[src/rtl/cache_req_pkg.sv]
// Shared constants for the CPU-side cache requester: FSM encodings, rw
// polarity and the default watchdog limit.
package cache_req_pkg;

  typedef enum logic [1:0] {
    ST_IDLE   = 2'b00,
    ST_ACCESS = 2'b01,
    ST_RESP   = 2'b10
  } state_e;

  localparam logic RW_READ  = 1'b1;
  localparam logic RW_WRITE = 1'b0;

  localparam int unsigned DEFAULT_TIMEOUT = 15;

endpackage

[src/rtl/cache_requester_if.sv]
// Core-side request/response handshake plus the cache processor-port signals.
// master = the requester, slave = core + cache side.
interface cache_requester_if #(
  parameter int unsigned d_width = 4,
  parameter int unsigned a_width = 8
);

  // core request / response
  logic               req_valid;
  logic               req_ready;
  logic               req_rw;
  logic [a_width-1:0] req_addr;
  logic [d_width-1:0] req_wdata;
  logic               resp_valid;
  logic               resp_err;
  logic [d_width-1:0] resp_rdata;

  // cache processor port
  logic [a_width-1:0] c_addr;
  logic [d_width-1:0] c_data;
  logic               c_rw;
  logic               c_ce;
  logic               c_odv;
  logic [d_width-1:0] c_rdata;

  modport master (
    input  req_valid, req_rw, req_addr, req_wdata, c_odv, c_rdata,
    output req_ready, resp_valid, resp_err, resp_rdata, c_addr, c_data, c_rw, c_ce
  );

  modport slave (
    output req_valid, req_rw, req_addr, req_wdata, c_odv, c_rdata,
    input  req_ready, resp_valid, resp_err, resp_rdata, c_addr, c_data, c_rw, c_ce
  );

endinterface

[src/rtl/req_watchdog.sv]
// Saturating access watchdog. Counts enabled cycles since the last clear;
// expired_o is high during the cycle that is the timeout-th enabled cycle
// (and stays high while saturated).
module req_watchdog #(
  parameter int unsigned timeout = 15
) (
  input  logic clk,
  input  logic clr,
  input  logic clear_i,
  input  logic en_i,
  output logic expired_o
);

  localparam int unsigned CntW = $clog2(timeout + 1);
  localparam logic [CntW-1:0] CntMax  = CntW'(timeout);
  localparam logic [CntW-1:0] CntLast = CntW'(timeout - 1);

  logic [CntW-1:0] cnt_q, cnt_d;

  // Clear wins over enable; count stops at timeout instead of wrapping.
  always_comb begin
    cnt_d = cnt_q;
    if (clear_i) begin
      cnt_d = '0;
    end else if (en_i && (cnt_q != CntMax)) begin
      cnt_d = cnt_q + CntW'(1);
    end
  end

  // Counter register.
  always_ff @(posedge clk or negedge clr) begin
    if (!clr) begin
      cnt_q <= '0;
    end else begin
      cnt_q <= cnt_d;
    end
  end

  // cnt_q holds the number of enabled cycles already completed.
  assign expired_o = (cnt_q >= CntLast);

endmodule

[src/rtl/cache_requester.sv]
// CPU-side initiator for the cache processor port: accepts one request,
// drives it to the cache until odv or watchdog expiry, then pulses a response.
module cache_requester
  import cache_req_pkg::*;
#(
  parameter int unsigned d_width = 4,
  parameter int unsigned a_width = 8,
  parameter int unsigned timeout = DEFAULT_TIMEOUT
) (
  input logic              clk,
  input logic              clr,
  cache_requester_if.master bus
);

  state_e             state_q, state_d;
  logic               c_ce_q, c_ce_d;
  logic               c_rw_q, c_rw_d;
  logic [a_width-1:0] c_addr_q, c_addr_d;
  logic [d_width-1:0] c_data_q, c_data_d;
  logic               resp_valid_q, resp_valid_d;
  logic               resp_err_q, resp_err_d;
  logic [d_width-1:0] resp_rdata_q, resp_rdata_d;

  logic wd_clear;
  logic wd_en;
  logic wd_expired;

  req_watchdog #(
    .timeout (timeout)
  ) u_watchdog (
    .clk       (clk),
    .clr       (clr),
    .clear_i   (wd_clear),
    .en_i      (wd_en),
    .expired_o (wd_expired)
  );

  // Next-state and next-output logic; all outputs except req_ready are registered.
  always_comb begin
    state_d      = state_q;
    c_ce_d       = c_ce_q;
    c_rw_d       = c_rw_q;
    c_addr_d     = c_addr_q;
    c_data_d     = c_data_q;
    resp_valid_d = 1'b0;
    resp_err_d   = resp_err_q;
    resp_rdata_d = resp_rdata_q;
    wd_clear     = 1'b0;
    wd_en        = 1'b0;

    case (state_q)
      ST_IDLE: begin
        if (bus.req_valid) begin
          c_rw_d   = bus.req_rw;
          c_addr_d = bus.req_addr;
          c_data_d = bus.req_wdata;
          c_ce_d   = 1'b1;
          wd_clear = 1'b1;
          state_d  = ST_ACCESS;
        end
      end
      ST_ACCESS: begin
        wd_en = 1'b1;
        // odv takes priority over a simultaneous watchdog expiry.
        if (bus.c_odv) begin
          if (c_rw_q == RW_READ) begin
            resp_rdata_d = bus.c_rdata;
          end
          resp_err_d   = 1'b0;
          resp_valid_d = 1'b1;
          c_ce_d       = 1'b0;
          state_d      = ST_RESP;
        end else if (wd_expired) begin
          resp_err_d   = 1'b1;
          resp_valid_d = 1'b1;
          c_ce_d       = 1'b0;
          state_d      = ST_RESP;
        end
      end
      ST_RESP: begin
        state_d = ST_IDLE;
      end
      default: begin
        c_ce_d  = 1'b0;
        state_d = ST_IDLE;
      end
    endcase
  end

  // State and registered outputs; async reset discards any in-flight access.
  always_ff @(posedge clk or negedge clr) begin
    if (!clr) begin
      state_q      <= ST_IDLE;
      c_ce_q       <= 1'b0;
      c_rw_q       <= RW_READ;
      c_addr_q     <= '0;
      c_data_q     <= '0;
      resp_valid_q <= 1'b0;
      resp_err_q   <= 1'b0;
      resp_rdata_q <= '0;
    end else begin
      state_q      <= state_d;
      c_ce_q       <= c_ce_d;
      c_rw_q       <= c_rw_d;
      c_addr_q     <= c_addr_d;
      c_data_q     <= c_data_d;
      resp_valid_q <= resp_valid_d;
      resp_err_q   <= resp_err_d;
      resp_rdata_q <= resp_rdata_d;
    end
  end

  // Gated by clr so ready is low throughout reset and rises as soon as it releases.
  assign bus.req_ready  = (state_q == ST_IDLE) && clr;
  assign bus.resp_valid = resp_valid_q;
  assign bus.resp_err   = resp_err_q;
  assign bus.resp_rdata = resp_rdata_q;
  assign bus.c_ce       = c_ce_q;
  assign bus.c_rw       = c_rw_q;
  assign bus.c_addr     = c_addr_q;
  assign bus.c_data     = c_data_q;

endmodule

[src/flat_wrapper.sv]
// flat-port wrapper written by rule: the top's interface ports become plain ports
module cache_requester_flat import cache_req_pkg::*;
#(
  parameter int unsigned d_width = 4,
  parameter int unsigned a_width = 8,
  parameter int unsigned timeout = DEFAULT_TIMEOUT
)
  (clk, clr, bus_req_valid, bus_req_rw, bus_req_addr, bus_req_wdata, bus_c_odv, bus_c_rdata, bus_req_ready, bus_resp_valid, bus_resp_err, bus_resp_rdata, bus_c_addr, bus_c_data, bus_c_rw, bus_c_ce);
  cache_requester_if #(.d_width(d_width), .a_width(a_width)) bus_i ();
  input logic clk;
  input logic clr;
  input wire logic [$bits(bus_i.req_valid)-1:0] bus_req_valid;
  input wire logic [$bits(bus_i.req_rw)-1:0] bus_req_rw;
  input wire logic [$bits(bus_i.req_addr)-1:0] bus_req_addr;
  input wire logic [$bits(bus_i.req_wdata)-1:0] bus_req_wdata;
  input wire logic [$bits(bus_i.c_odv)-1:0] bus_c_odv;
  input wire logic [$bits(bus_i.c_rdata)-1:0] bus_c_rdata;
  output wire logic [$bits(bus_i.req_ready)-1:0] bus_req_ready;
  output wire logic [$bits(bus_i.resp_valid)-1:0] bus_resp_valid;
  output wire logic [$bits(bus_i.resp_err)-1:0] bus_resp_err;
  output wire logic [$bits(bus_i.resp_rdata)-1:0] bus_resp_rdata;
  output wire logic [$bits(bus_i.c_addr)-1:0] bus_c_addr;
  output wire logic [$bits(bus_i.c_data)-1:0] bus_c_data;
  output wire logic [$bits(bus_i.c_rw)-1:0] bus_c_rw;
  output wire logic [$bits(bus_i.c_ce)-1:0] bus_c_ce;
  assign bus_i.req_valid = bus_req_valid;
  assign bus_i.req_rw = bus_req_rw;
  assign bus_i.req_addr = bus_req_addr;
  assign bus_i.req_wdata = bus_req_wdata;
  assign bus_i.c_odv = bus_c_odv;
  assign bus_i.c_rdata = bus_c_rdata;
  assign bus_req_ready = bus_i.req_ready;
  assign bus_resp_valid = bus_i.resp_valid;
  assign bus_resp_err = bus_i.resp_err;
  assign bus_resp_rdata = bus_i.resp_rdata;
  assign bus_c_addr = bus_i.c_addr;
  assign bus_c_data = bus_i.c_data;
  assign bus_c_rw = bus_i.c_rw;
  assign bus_c_ce = bus_i.c_ce;
  cache_requester #(.d_width(d_width), .a_width(a_width), .timeout(timeout)) u_core (.clk(clk), .clr(clr), .bus(bus_i));
endmodule
[config.mk]
export PLATFORM = ihp-sg13g2
export DESIGN_NAME = cache_requester_flat
export DESIGN_NICKNAME = d
export VERILOG_FILES = /design/src/rtl/cache_req_pkg.sv /design/src/rtl/cache_requester_if.sv /design/src/rtl/req_watchdog.sv /design/src/rtl/cache_requester.sv /design/src/flat_wrapper.sv
export SDC_FILE = /design/constraint.sdc
export NUM_CORES = 1
export LEC_CHECK = 0
export ABC_AREA = 1
export ABC_CLOCK_PERIOD_IN_PS = 1300
export BUFFER_PORTS_ARGS = -buffer_cell sg13g2_buf_2
export CAP_MARGIN = 20
export CORE_UTILIZATION = 52
export CTS_BUF_LIST = sg13g2_buf_8
export CTS_CLUSTER_SIZE = 6
export DETAILED_ROUTE_END_ITERATION = 7
export GPL_ROUTABILITY_DRIVEN = 0
export PLACE_DENSITY = 0.91
export SYNTH_ARGS = -nofsm -noshare
export SYNTH_HDL_FRONTEND = slang
export SYNTH_HIERARCHICAL = 1
export SYNTH_SLANG_ARGS = --single-unit
[constraint.sdc]
create_clock -name clk -period 1.3 [get_ports clk]
set_clock_uncertainty 0.1 [all_clocks]
set_input_delay 0.13 -clock clk [delete_from_list [all_inputs] [get_ports clk]]
set_output_delay 0.13 -clock clk [all_outputs]
set_load 0.02 [all_outputs]
[ihp-sg13g2_excerpts/config.mk]
# From ihp-sg13g2/config.mk (excerpt)
# The design's config.mk overrides what is set with ?=.
export DONT_USE_CELLS += \
sg13g2_lgcp_1 \
sg13g2_sighold \
sg13g2_slgcp_1 \
sg13g2_dfrbp_2
export MIN_ROUTING_LAYER    ?= Metal2
export MAX_ROUTING_LAYER    ?= Metal5
[ihp-sg13g2_excerpts/tech.lef]
# From ihp-sg13g2/lef/sg13g2_tech.lef (excerpt)
LAYER Metal2
  TYPE ROUTING ;
  DIRECTION VERTICAL ;
  PITCH 0.48 ;
  WIDTH 0.20 ;
END Metal2
LAYER Metal3
  TYPE ROUTING ;
  DIRECTION HORIZONTAL ;
  PITCH 0.42 ;
  WIDTH 0.20 ;
END Metal3
LAYER Metal4
  TYPE ROUTING ;
  DIRECTION VERTICAL ;
  PITCH 0.48 ;
  WIDTH 0.20 ;
END Metal4
LAYER Metal5
  TYPE ROUTING ;
  DIRECTION HORIZONTAL ;
  PITCH 0.42 ;
  WIDTH 0.20 ;
END Metal5
# From ihp-sg13g2/lef/sg13g2_stdcell.lef (excerpt)
SITE CoreSite
  CLASS CORE ;
  SIZE 0.48 BY 3.78 ;
END CoreSite
[ihp-sg13g2_excerpts/setRC.tcl]
# From ihp-sg13g2/setRC.tcl (excerpt)
# kohm/um and pF/um, for estimates until the routed wires are extracted.
set_layer_rc -layer Metal2 -resistance 2.53519E-03 -capacitance 1.69121E-04
set_layer_rc -layer Metal3 -resistance 1.54329E-03 -capacitance 1.82832E-04
set_layer_rc -layer Metal4 -resistance 6.31424E-04 -capacitance 1.66454E-04
set_layer_rc -layer Metal5 -resistance 6.84051E-04 -capacitance 8.57431E-05
set_wire_rc -signal -resistance 2.07259E-03 -capacitance 1.73072E-04
set_wire_rc -clock -resistance 2.48603E-03 -capacitance 1.44812E-04
[ihp-sg13g2_excerpts/cells.lib]
/* Parts of the Liberty data used for synthesis and timing (excerpt, values as in the source). It
   holds, for a selection of cell families, the type with the most instances after synthesis of run
   1. It also covers part of the worst setup path after layout of run 1. Delay tables are given for
   some arcs of that path. Everything else is left out. */
/* ihp-sg13g2/lib/sg13g2_stdcell_typ_1p20V_25C.lib */
library (sg13g2_stdcell_typ_1p20V_25C) {
  delay_model : table_lookup;
  capacitive_load_unit (1,pf);
  leakage_power_unit : "1pW";
  time_unit : "1ns";
  voltage_unit : "1V";
  input_threshold_pct_fall : 50;
  input_threshold_pct_rise : 50;
  nom_temperature : 25;
  nom_voltage : 1.2;
  output_threshold_pct_fall : 50;
  output_threshold_pct_rise : 50;
  slew_lower_threshold_pct_fall : 20;
  slew_lower_threshold_pct_rise : 20;
  slew_upper_threshold_pct_fall : 80;
  slew_upper_threshold_pct_rise : 80;
  operating_conditions (sg13g2_stdcell_typ_1p20V_25C) {
    process : 1;
    temperature : 25;
    voltage : 1.2;
  }
  lu_table_template (TIMING_DELAY_7x7ds1) {
    variable_1 : input_net_transition;
    variable_2 : total_output_net_capacitance;
  }
  cell (sg13g2_buf_1) {
    area : 7.2576;
    pin (X) {
      direction : "output";
      function : "A";
      max_capacitance : 0.3;
      timing () {
        related_pin : "A";
        timing_sense : positive_unate;
        timing_type : combinational;
        cell_rise (TIMING_DELAY_7x7ds1) {
          index_1 ("0.0186, 0.0966, 0.174, 0.3294, 0.6408, 1.263, 2.5074");
          index_2 ("0.001, 0.0234, 0.039, 0.0648, 0.108, 0.18, 0.3");
          values ( \
            "0.0497009, 0.115315, 0.158891, 0.230819, 0.350969, 0.551218, 0.884669", \
            "0.0829743, 0.149228, 0.192875, 0.26469, 0.385024, 0.585176, 0.91895", \
            "0.103788, 0.170779, 0.214343, 0.286279, 0.406452, 0.606907, 0.940268", \
            "0.132908, 0.202704, 0.246186, 0.317797, 0.437829, 0.63809, 0.971759", \
            "0.172056, 0.249008, 0.292117, 0.363637, 0.483223, 0.683356, 1.01661", \
            "0.224761, 0.315172, 0.358203, 0.429152, 0.5489, 0.747993, 1.08054", \
            "0.295565, 0.406667, 0.45348, 0.525325, 0.64542, 0.845755, 1.1786" \
          );
        }
      }
    }
    pin (A) {
      direction : "input";
      capacitance : 0.00226339;
    }
  }
  cell (sg13g2_dfrbpq_1) {
    area : 48.9888;
    cell_leakage_power : 510.516;
    pin (Q) {
      direction : "output";
      function : "IQ";
      max_capacitance : 0.3;
    }
    pin (CLK) {
      direction : "input";
      capacitance : 0.00276968;
    }
    pin (D) {
      direction : "input";
      capacitance : 0.00141962;
    }
    pin (RESET_B) {
      direction : "input";
      capacitance : 0.00508666;
    }
    ff (IQ,IQN) {
      clear : "RESET_B'";
      clocked_on : "CLK";
      next_state : "D";
    }
  }
  cell (sg13g2_inv_1) {
    area : 5.4432;
    cell_leakage_power : 63.0032;
    pin (Y) {
      direction : "output";
      function : "!(A)";
      max_capacitance : 0.3;
    }
    pin (A) {
      direction : "input";
      capacitance : 0.00286745;
    }
  }
  cell (sg13g2_nand2_1) {
    area : 7.2576;
    cell_leakage_power : 81.2456;
    pin (Y) {
      direction : "output";
      function : "!(A*B)";
      max_capacitance : 0.3;
    }
    pin (A) {
      direction : "input";
      capacitance : 0.00288593;
    }
    pin (B) {
      direction : "input";
      capacitance : 0.00297812;
    }
  }
  cell (sg13g2_nand2_2) {
    area : 10.8864;
    pin (Y) {
      direction : "output";
      function : "!(A*B)";
      max_capacitance : 0.6;
      timing () {
        related_pin : "A";
        timing_sense : negative_unate;
        timing_type : combinational;
        cell_fall (TIMING_DELAY_7x7ds1) {
          index_1 ("0.0186, 0.0966, 0.174, 0.3294, 0.6408, 1.263, 2.5074");
          index_2 ("0.001, 0.0468, 0.078, 0.1296, 0.216, 0.36, 0.6");
          values ( \
            "0.027759, 0.128487, 0.194985, 0.3049, 0.488909, 0.795165, 1.30555", \
            "0.0486642, 0.169885, 0.237191, 0.347275, 0.531201, 0.837848, 1.34838", \
            "0.0604594, 0.205843, 0.277278, 0.388975, 0.572965, 0.879277, 1.39052", \
            "0.0763355, 0.262417, 0.345925, 0.467489, 0.655471, 0.962134, 1.4726", \
            "0.099341, 0.346731, 0.452737, 0.598365, 0.809961, 1.12933, 1.64114", \
            "0.131764, 0.467953, 0.607116, 0.796369, 1.05556, 1.42464, 1.97195", \
            "0.178595, 0.631576, 0.82412, 1.07624, 1.41814, 1.88283, 2.53313" \
          );
        }
      }
    }
    pin (A) {
      direction : "input";
      capacitance : 0.00559162;
    }
    pin (B) {
      direction : "input";
      capacitance : 0.00571313;
    }
  }
}
The excerpt's cells in the synthesized netlist of run 1 --
Cells by type:
- nand2_1 | number 34, total area 246.8 um2
- dfrbpq_1 | number 26, total area 1273.7 um2
- nand2_2 | number 23, total area 250.4 um2
- inv_1 | number 11, total area 59.9 um2
- other types (13) | number 32, total area 317.5 um2
- total | number 126, total area 2148.2 um2

Cell delays on the worst setup path of the routed design of run 1 --
Extracted parasitics: loads include the wires, and delays are computed at the effective capacitance, not at the whole load.
Start of the path: path type register to register, launch clock arrival 0.1441 ns
Arcs:
- dfrbpq_1 | timing arc CLK -> Q, edges rise -> fall, input wire delay 0.0000 ns, input transition 0.0285 ns, fanout 4, load capacitance 0.0264 pF, cell delay 0.2204 ns, output arrival 0.3644 ns
- nor3_2 | timing arc B -> Y, edges fall -> rise, input wire delay 0.0004 ns, input transition 0.0867 ns, fanout 6, load capacitance 0.0229 pF, cell delay 0.1857 ns, output arrival 0.5506 ns
- buf_1 | timing arc A -> X, edges rise -> rise, input wire delay 0.0003 ns, input transition 0.1748 ns, fanout 8, load capacitance 0.0550 pF, cell delay 0.2587 ns, output arrival 0.8096 ns
- nand2_2 | timing arc A -> Y, edges rise -> fall, input wire delay 0.0011 ns, input transition 0.2288 ns, fanout 1, load capacitance 0.0087 pF, cell delay 0.0930 ns, output arrival 0.9036 ns
- nand2_2 | timing arc A -> Y, edges fall -> rise, input wire delay 0.0001 ns, input transition 0.0689 ns, fanout 1, load capacitance 0.0024 pF, cell delay 0.0348 ns, output arrival 0.9386 ns
End of the path: arrival time 0.9386 ns, required time 1.2289 ns, path slack 0.2903 ns

==> results.md, run 1 <==
Run status:
- The run finished with clean final reports.

Clock network:
- TritonCTS built the clock tree.
- The count of cells resized by post-cts repair is 0.
- The clock latency reported for the late side of the worst-skew pair is 0.14 ns.
- For this design, the CTS-stage hold fixing added 0 buffers.
- CTS placed an instance of buf_8 at the clock tree root.
- The H-tree depth is 2.
- The longest clock path from root to sink contains 2 buffers.
- In this run, CTS created clock tree buffers numbering 5.
- The tree built by TritonCTS fans out to 26 sinks.
- The clock-pin slew on the worst setup and hold paths is 0.03 ns.
- In this run the post-CTS setup repair buffer count came out at 0.

Floorplanning:
- In this run the vertical extent of the chip is 99.3 um.
- The row count is 16.
- The starting density of the core is 55.6%.
- The die outline width is 99.3 um.
- The die covers 0.00986 mm2.
- Tap insertion was completed with 0 tapcells.
- 42 I/O pins were placed.
- The core area is 0.00386 mm2.

Critical path:
- The critical path startpoint category is a register.
- In this run the critical register-to-register path is captured at u_core/bus.c_addr[1].
- The largest individual stage delay along the critical path comes from the cell buf_1.
- The setup path with the least slack is of type reg2reg.
- Across all register-to-register paths, the minimum setup slack is 0.29 ns.
- The reg-to-reg critical path startpoint is u_core/state_q[1].
- Among the stages of the critical path, the cell type that occurs most often is nand2_2.
- The endpoint type of the worst setup path is a register.
- The top fanout value on the critical path is 8.
- Data arrives at the worst endpoint at 0.94 ns.
- The signal on the critical path passes through nor3_2 > buf_1 > nand2_2 > nand2_2.
- For the worst setup path, the data required time is 1.23 ns.
- In this design, the stage delay of the slowest critical-path cell is 0.26 ns.
- Counting cells, the worst reg-to-reg path comes to 4.

Power:
- The analysis attributes to cell leakage a power of 0.0927 uW.
- The maximum ir drop on the vdd rail is 18.2 mV.
- The sequential share of power is 57.4%.
- Cell internal power was estimated by the tool at 2060 uW.
- The clock power share is 17.1%.
- Overall power consumption after layout is estimated at 2800 uW.
- The analysis attributes to net switching a power of 737 uW.
- Power spread over the standard cell area amounts to 1050 mW/mm2.
- The fraction of power spent switching nets is 26.4%.
- Combinational logic burns 25.5% of the power.

Detailed routing:
- The routed length per instance is 22.4 um.
- After detailed routing, the total wire length is 4.01 mm.
- The remaining design rule violation count is 0.
- For this block, the initial DRC count from the detailed router was 51.
- The count of nets left with antenna violations once routing finished came out at 0.
- The routed via count is 966.
- The first detailed-routing pass ran for 4 iterations.
- Using the TritonRoute via totals, the vias-per-cell ratio works out to 5.40.

Timing:
- The worst-case setup margin in the final layout is 0.290 ns.
- The smallest clock period supported by the final layout is computed as 1.01 ns.
- Setup repair after global routing left no endpoint under its margin.
- The number of hold-slack violations in the final timing report is 0.
- The worst path uses 77.7% of the clock period.
- The number of setup violations in the final report is 0.
- For the final routed database, the setup TNS stands at 0 ns.
- The count of final max-slew check failures is 0.
- In this run the tightest slew margin relative to its limit is 90.9%.
- The pin slew with the least headroom to its limit is 0.229 ns.
- The upper clock frequency limit is 990 MHz.
- The max-fanout violation count is 0.

Placed design:
- After detailed placement, the total cell area comes to 0.00253 mm2.
- The HPWL after detailed placement is 3.39 mm.
- Port buffering added 41 buffers.
- The worst setup slack before clock tree synthesis is 0.300 ns.

Logic synthesis:
- Counting flops and latches in the post-synthesis netlist gives 26.
- Of the total synthesized cell area, the portion taken by AND, OR, NAND and NOR gates is 32.9%.
- The cell area that synthesis handed to floorplanning was 0.00215 mm2.
- The share of the Yosys chip area taken by registers is 59.3%.
- The cell type contributing the most total cell area after synthesis is dfrbpq_1.
- By area the synthesized netlist is led by dfrbpq_1, nand2_2, nand2_1.
- By instance count, the leading cell after synthesis is nand2_1.
- The most used flip-flop cell after synthesis is dfrbpq_1.
- By area, the combinational part of the netlist is dominated by simple AND/OR/NAND/NOR gates.
- The top cell type's share of synthesized area is 59.3%.
- The synthesized-area fraction occupied by ao, oa, aoi and oai cells is 2.53%.
- The count of different cell masters after synthesis is 17.
- The number of warnings reported in the yosys synthesis log is 5.
- In this run the mean area of a mapped cell was 17.0 um2.
- The commonest cells after synthesis are nand2_1, dfrbpq_1, nand2_2.
- When the netlist entered floorplanning its net count stood at 147.
- After Yosys synthesis, XOR and XNOR cells account for 0% of the synthesized area.
- Counting every instance in the synthesized netlist gives 126.
- The proportion of synthesized area in mux cells is 0%.

Worst hold path:
- The worst hold path endpoint is u_core/bus.c_data[2].
- Along the worst hold path, the cell count comes to 3.
- The startpoint identified for the worst hold timing path is bus_req_wdata[2].
- The class of the tightest hold or removal check is in2reg.

Final layout:
- For this run, the post-layout net count is 200.
- The number of diodes added for antenna fixing is 0.
- The area of all sequential standard cells is 0.00127 mm2.
- The layout-stage area growth over the synthesis result is 23.9%.
- The combined area of the multi-input logic cells is 762 um2.
- The number of filler cells placed in the layout is 184.
- The fraction of layout instances using a drive strength above 1 is 43.0%.
- The final standard cell area without fillers is 0.00266 mm2.

Global route:
- The first global-routing pass estimated 6.32 mm of wire.
- The global-route usage over all layers is 6.11%.
- The largest net degree at the start of global routing is 9.
- The final global-route overflow total is 0.
- The via count of the first global-routing pass was 1031.
- The initial antenna violation count is 0.

Run:
- The count of max-cap constraint violations is 0.
## layer usage
layer | wire (um) | GRT usage (%) | part of all wire (%)
Metal2 | 2110 | 15.5 | 52
Metal5 | 0 | 0 | 0
Metal3 | 1790 | 9.50 | 45
Metal4 | 115 | 0.203 | 2.9
## critical path: cells and delay by family, from the launching register on
kind	cells	cell delay, ns
AND/OR/NAND/NOR	3	0.31
flip-flops	1	0.22
buffers and inverters	1	0.26
## placed cells by master, fill, tap and decap left out
| cell type | netlist | final |
|---|---|---|
| dfrbpq_1 | 26 | 26 |
| buf_2 | 0 | 41 |
| nand2_1 | 34 | 34 |
| and2_1 | 1 | 1 |
| nand2b_1 | 1 | 1 |
| nand2_2 | 23 | 23 |
| nand3_1 | 6 | 6 |
| a21oi_1 | 5 | 5 |
| nor2_2 | 4 | 4 |
| nor2b_1 | 1 | 1 |
| nor3_2 | 2 | 2 |
| inv_2 | 2 | 2 |
| nor3_1 | 1 | 1 |
| inv_1 | 11 | 13 |
| o21ai_1 | 1 | 1 |
| buf_8 | 1 | 5 |
| buf_1 | 0 | 7 |
| nor2_1 | 6 | 6 |
## logic make-up after synthesis
kind of cell	Yosys count
and+or+nand+nor	79
AOI/OAI and AO/OA	6
buffers and inverters	15
DFF	26
## area by class of cell
class / instances / share of cell area [%]
clock buffers: 5 / 4.43
clock inverters: 2 / 0.409
inverters: 13 / 2.79
multi-input cells: 85 / 28.6
flip-flops and latches: 26 / 47.9
repair buffers: 48 / 15.9
## sequential cells by signal, summed over array words and instances (netlist names), 2 cells and up
signal                   cells
u_core/bus.c_addr            8
u_core/bus.c_data            4
u_core/bus.resp_rdata        4
u_core/u_watchdog/cnt_q      4
u_core/state_q               2
## worst max-delay path by stage
stage / startpoint / end / cells past startpoint
floorplan: u_core/state_q[0] / u_core/u_watchdog/cnt_q[2] / 6
global placement: bus_req_valid / u_core/bus.c_data[1] / 6
detailed placement: u_core/state_q[1] / u_core/bus.c_addr[1] / 4
CTS: u_core/state_q[1] / u_core/bus.c_addr[1] / 4
global route: u_core/state_q[1] / u_core/bus.c_addr[1] / 4
finish: u_core/state_q[1] / u_core/bus.c_addr[1] / 4
## power groups by stage
stage	clock (uW)	sequential, uW	combinational [uW]
after detailed placement	0	1610	729
final	478	1610	712
after global routing	511	1630	785
after CTS	481	1610	726
after global placement	0	1600	692
after floorplan	0	1720	310
## stage by stage
stage | hold slack (ns) | cells | util [%]
final | 0.0451 | 179 | 68.9
after detailed placement | 0.182 | 172 | 65.6
after global routing | 0.0438 | 179 | 68.9
after global placement | 0.176 | 172 | 65.6
after floorplan | 0.122 | 126 | -
after CTS | 0.0417 | 179 | 68.9
Power figures use the tool's default switching activity.
==> run 2: changes to the inputs <==
--- a/config.mk
+++ b/config.mk
@@ -6,7 +6,7 @@
 export NUM_CORES = 1
 export LEC_CHECK = 0
 export ABC_AREA = 1
-export ABC_CLOCK_PERIOD_IN_PS = 1300
+export ABC_CLOCK_PERIOD_IN_PS = 1000
 export BUFFER_PORTS_ARGS = -buffer_cell sg13g2_buf_2
 export CAP_MARGIN = 20
 export CORE_UTILIZATION = 52
==> constraint.sdc (replaced) <==
create_clock -name clk -period 1 [get_ports clk]
set_clock_uncertainty 0.1 [all_clocks]
set_input_delay 0.1 -clock clk [delete_from_list [all_inputs] [get_ports clk]]
set_output_delay 0.1 -clock clk [all_outputs]
set_load 0.02 [all_outputs]
==> results.md, run 2 (synthesis gave the netlist of run 1 again) <==
Timing:
- The headroom to the max-slew limit was 91.9% (was 90.9%).
- The final critical path time including I/O delays and setup is 0.941 ns (was 1.01 ns).
- The final hold slack was 0.0183 ns (was 0.0451 ns).
- The number of hold-slack violations in the final timing report is 0 (unchanged).
- The number of setup violations in the final report is 0 (unchanged).
- The upper clock frequency limit is 1060 MHz (was 990 MHz).
- The accumulated negative setup slack was 0 ns (unchanged).
- RSZ-0062 raised after global routing: false (unchanged).
- The count of final max-slew check failures came to 0 (unchanged).
- The share of the clock period used by the worst path after layout was 94.1% (was 77.7%).
- The max-fanout violation count is 0 (unchanged).
- The pin slew with the least headroom to its limit is 0.202 ns (was 0.229 ns).

Floorplanning:
- The starting density of the core is 55.6% (unchanged).
- The area of the die came to 0.00986 mm2 (unchanged).
- The count of pins on the block boundary was 42 (unchanged).
- The die outline width is 99.3 um (unchanged).
- The row count is 16 (unchanged).
- The count of inserted tapcells is 0 (unchanged).
- The core area was 0.00386 mm2 (unchanged).
- The die span in y came to 99.3 um (unchanged).

Worst hold path:
- The class of the tightest hold or removal check is in2reg (unchanged).

Power:
- The sum of internal, switching and leakage power is 3650 uW (was 2800 uW).
- The leakage component of the power was 0.0913 uW (was 0.0927 uW).
- The maximum ir drop on the vdd rail is 10.1 mV (was 18.2 mV).
- The ratio of total power to cell area is 1350 mW/mm2 (was 1050 mW/mm2).

Run status:
- Outcome: completed (unchanged).

Detailed routing:
- The sum of Metal3 wire segment lengths after detailed routing is 1.79 mm (unchanged).
- The routed length per instance is 22.2 um (was 22.4 um).
- The number of DRC markers in iteration 0 is 57 (was 51).
- The wire length on Metal4 was 46 um (was 115 um).
- The total wire length after detailed routing is 4.01 mm (about the same).
- The first-pass detailed-route iteration total was 4 (unchanged).
- The remaining number of nets flagged by the antenna check after routing is 0 (unchanged).
- The routed via count was 941 (was 966).
- The per-cell via count in the routed design is 5.20 (was 5.40).
- The detailed-routing wirelength on Metal2 was 2.18 mm (was 2.11 mm).
- The remaining design rule violation count is 0 (unchanged).

Clock network:
- The setup fix buffers added after clock tree synthesis came to 0 (unchanged).
- The hold-fix buffer count after cts came to 0 (unchanged).
- The H-tree depth is 2 (unchanged).
- The clock-pin slew on the worst setup and hold paths is 0.03 ns (about the same).
- The clock latency reported for the late side of the worst-skew pair is 0.14 ns (about the same).
- The buffer cell driving the clock tree root is buf_8 (unchanged).
- The CTS buffer count is 5 (unchanged).
- The maximum buffer depth of the clock tree was 2 (unchanged).
- The clock tree from TritonCTS is built (unchanged).
- The count of cells resized by post-cts repair is 0 (unchanged).
- The number of sinks handled by clock tree synthesis is 26 (unchanged).

Final layout:
- The number of nets in the layout was 202 (was 200).
- The number of filler cells placed in the layout is 187 (was 184).
- The most common cell after layout, fill and taps aside is buf_2 (unchanged).
- The area of all sequential standard cells is 0.00127 mm2 (unchanged).
- The layout-stage area growth over the synthesis result was 25.5% (was 23.9%).
- The fraction of layout instances using a drive strength above 1 is 44.2% (was 43.0%).
- Commonest cells after routing, fill and taps aside: buf_2, nand2_1, dfrbpq_1 (unchanged).
- The number of flip-flops in the largest register came to 8 (unchanged).
- The combined area of the multi-input logic cells came to 762 um2 (unchanged).
- The number of diodes added for antenna fixing is 0 (unchanged).

Critical path:
- The critical path data arrival time is 0.87 ns (was 0.94 ns).
- The maximum single-stage delay on the critical path is 0.22 ns (was 0.26 ns).
- The top fanout value on the critical path was 5 (was 8).
- The critical path class is reg2reg (unchanged).
- The worst path required time is 0.93 ns (was 1.23 ns).
- The critical path startpoint category is a register (unchanged).
- The family with the most delay on the worst path is simple AND/OR/NAND/NOR gates (unchanged).
- The slowest cell on the critical path is dfrbpq_1 (was buf_1).
- Crit-path cells: inv_2 > nor2_2 > nand2_1 > inv_1 > nand3_1 > nand2_1 > nor2_2 (was nor3_2 > buf_1 > nand2_2 > nand2_2).
- The endpoint type of the worst setup path is a register (unchanged).
- The total buffers and inverters traversed by the critical path came to 2 (was 1).

Global route:
- The global-route wire length before repair is 6.45 mm (was 6.32 mm).
- The initial antenna violation count came to 0 (unchanged).
- The largest net degree at the start of global routing is 9 (unchanged).
- The global-route usage over all layers came to 6.20% (was 6.11%).
- The via count of the first global-routing pass is 1001 (was 1031).
- The final global-route overflow total was 0 (unchanged).

Run:
- The count of max-cap constraint violations is 0 (unchanged).

Placed design:
- The HPWL after detailed placement was 3.40 mm (was 3.39 mm).
- The count of buffers from port buffering is 41 (unchanged).
[run 2: cell count changes in the layout (fill, tap and decap cells not counted), sizes merged]
cell  before  now
buf       53   55
[run 2: worst paths after layout]
kind | start | endpoint | slack [ns] | cells past startpoint
min in group asynchronous | clr | u_core/bus.c_addr[0] | 0.09 | 1
hold / removal | bus_req_wdata[0] | u_core/bus.c_data[0] | 0.02 | 3
max in group asynchronous | clr | u_core/u_watchdog/cnt_q[3] | 0.44 | 2
hold reg to reg | u_core/bus.resp_rdata[0] | u_core/bus.resp_rdata[0] | 0.19 | 2
setup / recovery | u_core/state_q[0] | u_core/u_watchdog/cnt_q[2] | 0.06 | 7
setup reg to reg | u_core/state_q[0] | u_core/u_watchdog/cnt_q[2] | 0.06 | 7
[run 2: per-stage QoR]
stage	instance area (um2)	worst slack (ns)	std cells	utilization, %
3_5_place_dp	2550	0.0425	174	66.1
3_3_place_gp	2550	0.0901	174	66.1
2_1_floorplan	2150	0.103	126	-
4_1_cts	2680	0.0300	181	69.5
6_report	2700	0.0594	181	69.8
5_1_grt	2700	0.0106	181	69.8
[run 2: layout make-up]
class	count	area share (%)
repair buffers	50	17.0
multi-input cells	85	28.3
inverters	13	2.76
flip-flops and latches	26	47.2
clock buffers	5	4.37
clock inverters	2	0.404
[run 2: per-layer routing]
metal	vias up	part of all wire (%)	global-route usage, %
Metal1	521	-	-
Metal2	412	54	16.4
Metal3	8	45	9.27
Metal4	0	1.1	0
Metal5	-	0	0
[run 2: tightest hold or removal path: stages]
cell	delay, ns
buf_2	0.06
nand2_2	0.03
nand2_2	0.03
[run 2: power by group]
part | total [uW] | internal [uW] | switching (uW)
logic | 950 | 391 | 559
registers | 2090 | 1930 | 153
clock network | 610 | 375 | 235
==> run 3: changes to the inputs <==
--- a/config.mk
+++ b/config.mk
@@ -15,6 +15,7 @@
 export DETAILED_ROUTE_END_ITERATION = 7
 export GPL_ROUTABILITY_DRIVEN = 0
 export PLACE_DENSITY = 0.91
+export RECOVER_POWER = 25
 export SYNTH_ARGS = -nofsm -noshare
 export SYNTH_HDL_FRONTEND = slang
 export SYNTH_HIERARCHICAL = 1
==> results.md, run 3 (synthesis gave the netlist of run 1 again) <==
Run status:
- Outcome: completed (unchanged).

Detailed routing:
- The first-pass detailed-route iteration total is 4 (unchanged).
- The routed length per instance is 22.1 um (was 22.2 um).
- The routed via count is 945 (was 941).
- The wire length on Metal4 is 48 um (was 46 um).
- The sum of Metal3 wire segment lengths after detailed routing came to 1.80 mm (was 1.79 mm).
- The remaining design rule violation count came to 0 (unchanged).
- The total wire length after detailed routing was 4.01 mm (about the same).
- The remaining number of nets flagged by the antenna check after routing is 0 (unchanged).
- The per-cell via count in the routed design is 5.22 (was 5.20).
- The number of DRC markers in iteration 0 is 58 (was 57).
- The detailed-routing wirelength on Metal2 is 2.17 mm (was 2.18 mm).

Critical path:
- The family with the most delay on the worst path is simple AND/OR/NAND/NOR gates (unchanged).
- The top fanout value on the critical path was 5 (unchanged).
- The critical path data arrival time is 0.87 ns (about the same).
- The endpoint type of the worst setup path is a register (unchanged).
- Crit-path cells: inv_2 > nor2_2 > nand2_1 > inv_1 > nand3_1 > nand2_1 > nor2_2 (unchanged).
- The reg-to-reg critical path startpoint was u_core/state_q[0] (unchanged).
- The endpoint of the most critical register-to-register path is u_core/u_watchdog/cnt_q[2] (unchanged).
- The critical path startpoint category is a register (unchanged).
- The reg-to-reg setup timing slack is 0.06 ns (about the same).
- The slowest cell on the critical path is dfrbpq_1 (unchanged).
- The critical path class is reg2reg (unchanged).
- The number of cells on the worst reg-to-reg path came to 7 (unchanged).
- The maximum single-stage delay on the critical path is 0.22 ns (about the same).
- The first element of the critical path is u_core/state_q[0] (unchanged).
- The total buffers and inverters traversed by the critical path is 2 (unchanged).
- The number of logic stages on the critical path including buffering came to 7 (unchanged).
- The worst path required time is 0.93 ns (about the same).
- The last element of the critical path is u_core/u_watchdog/cnt_q[2] (unchanged).

Floorplanning:
- The row count is 16 (unchanged).
- The area of the die is 0.00986 mm2 (unchanged).
- The die span in y is 99.3 um (unchanged).
- The die outline width is 99.3 um (unchanged).
- The count of inserted tapcells came to 0 (unchanged).
- The core area is 0.00386 mm2 (unchanged).
- The count of pins on the block boundary is 42 (unchanged).
- The starting density of the core is 55.6% (unchanged).

Final layout:
- The layout-stage area growth over the synthesis result was 25.4% (was 25.5%).
- The number of diodes added for antenna fixing is 0 (unchanged).
- The most common cell after layout, fill and taps aside is buf_2 (unchanged).
- The fraction of layout instances using a drive strength above 1 is 43.6% (was 44.2%).
- The number of nets in the layout was 202 (unchanged).
- The final core area utilization came to 69.8% (about the same).
- Commonest cells after routing, fill and taps aside: buf_2, nand2_1, dfrbpq_1 (unchanged).
- The number of flip-flops in the largest register was 8 (unchanged).
- The count of non-filler cells in the finished layout was 181 (unchanged).

Power:
- The maximum ir drop on the vdd rail is 10.1 mV (about the same).
- The ratio of total power to cell area came to 1350 mW/mm2 (about the same).
- The net switching power of the design is 946 uW (about the same).
- The leakage component of the power is 0.0913 uW (about the same).
- The fraction of power spent switching nets is 26.0% (about the same).
- The sum of internal, switching and leakage power was 3650 uW (about the same).
- The clock power share is 16.7% (about the same).
- The internal power was 2700 uW (about the same).
- The combinational power share is 26.0% (about the same).
- The sequential share of power is 57.2% (about the same).

Timing:
- The final hold slack came to 0.0183 ns (about the same).
- The upper clock frequency limit was 1060 MHz (about the same).
- The count of final max-slew check failures was 0 (unchanged).
- The number of setup violations in the final report was 0 (unchanged).
- The number of hold-slack violations in the final timing report came to 0 (unchanged).
- The headroom to the max-slew limit is 91.9% (about the same).
- RSZ-0062 raised after global routing: false (unchanged).
- The accumulated negative setup slack came to 0 ns (unchanged).
- The share of the clock period used by the worst path after layout is 94.1% (about the same).
- The final critical path time including I/O delays and setup is 0.941 ns (about the same).
- The pin slew with the least headroom to its limit is 0.202 ns (about the same).
- The max-fanout violation count is 0 (unchanged).

Clock network:
- The clock tree from TritonCTS is built (unchanged).
- The clock-pin slew on the worst setup and hold paths is 0.03 ns (about the same).
- The maximum buffer depth of the clock tree came to 2 (unchanged).
- The buffer cell driving the clock tree root is buf_8 (unchanged).
- The hold-fix buffer count after cts is 0 (unchanged).
- The number of sinks handled by clock tree synthesis is 26 (unchanged).
- The H-tree depth was 2 (unchanged).
- The CTS buffer count is 5 (unchanged).
- The setup fix buffers added after clock tree synthesis is 0 (unchanged).
- The clock latency reported for the late side of the worst-skew pair is 0.14 ns (about the same).

Global route:
- The global-route wire length before repair is 6.45 mm (unchanged).
- The final global-route overflow total is 0 (unchanged).
- The largest net degree at the start of global routing is 9 (unchanged).
- The via count of the first global-routing pass is 1001 (unchanged).
- The global-route usage over all layers was 6.20% (unchanged).
- The initial antenna violation count is 0 (unchanged).

Placed design:
- The HPWL after detailed placement is 3.40 mm (unchanged).
- The number of instances in the placed design is 174 (unchanged).
- The count of buffers from port buffering came to 41 (unchanged).

Worst hold path:
- The class of the tightest hold or removal check was in2reg (unchanged).

Run:
- The count of max-cap constraint violations is 0 (unchanged).
run 3: worst min path at each step:
stage                startpoint              endpoint  slack (ns)  cells past startpoint
2_1_floorplan   bus_req_addr[0]  u_core/bus.c_addr[0]        0.09                      2
3_3_place_gp   bus_req_wdata[3]  u_core/bus.c_data[3]        0.16                      3
3_5_place_dp   bus_req_wdata[0]  u_core/bus.c_data[0]        0.16                      3
4_1_cts        bus_req_wdata[0]  u_core/bus.c_data[0]        0.01                      3
5_1_grt        bus_req_wdata[0]  u_core/bus.c_data[0]       0.007                      3
6_report       bus_req_wdata[0]  u_core/bus.c_data[0]        0.02                      3
run 3: power by group through the flow:
stage	clock network, uW	logic, uW	registers [uW]
final	610	949	2090
after global routing	671	1040	2120
after CTS	623	944	2090
after detailed placement	0	944	2100
after global placement	0	908	2080
after floorplan	0	403	2240
run 3: repair_timing:
item / 4_1_cts / 5_1_grt
hold endpoints to repair: 0 / 0
resized for setup: 0 / 2
endpoints found under the setup margin: 0 / 3
run 3: worst min-delay path: stages:
cell and delay (ns):
buf_2 0.06, nand2_2 0.03, nand2_2 0.03
run 3: final cells by class:
cell class | instances | area (um2)
flip-flops and latches | 26 | 1270
fillers | 188 | 1170
multi-input cells | 85 | 762
repair buffers | 50 | 455
clock buffers | 5 | 118
inverters | 13 | 74.4
clock inverters | 2 | 10.9
run 3: layer usage:
metal | global-route usage [%] | share of wire, % | vias to the layer above
Metal3 | 9.27 | 45 | 8
Metal4 | 0 | 1.2 | 0
Metal2 | 16.4 | 54 | 415
Metal1 | - | - | 522
Metal5 | 0 | 0 | -
run 3: per-stage QoR:
stage	area, um2	setup WS, ns
after global routing	2690	0.0106
after CTS	2680	0.0300
after global placement	2550	0.0901
after floorplan	2150	0.103
final	2690	0.0595
after detailed placement	2550	0.0425
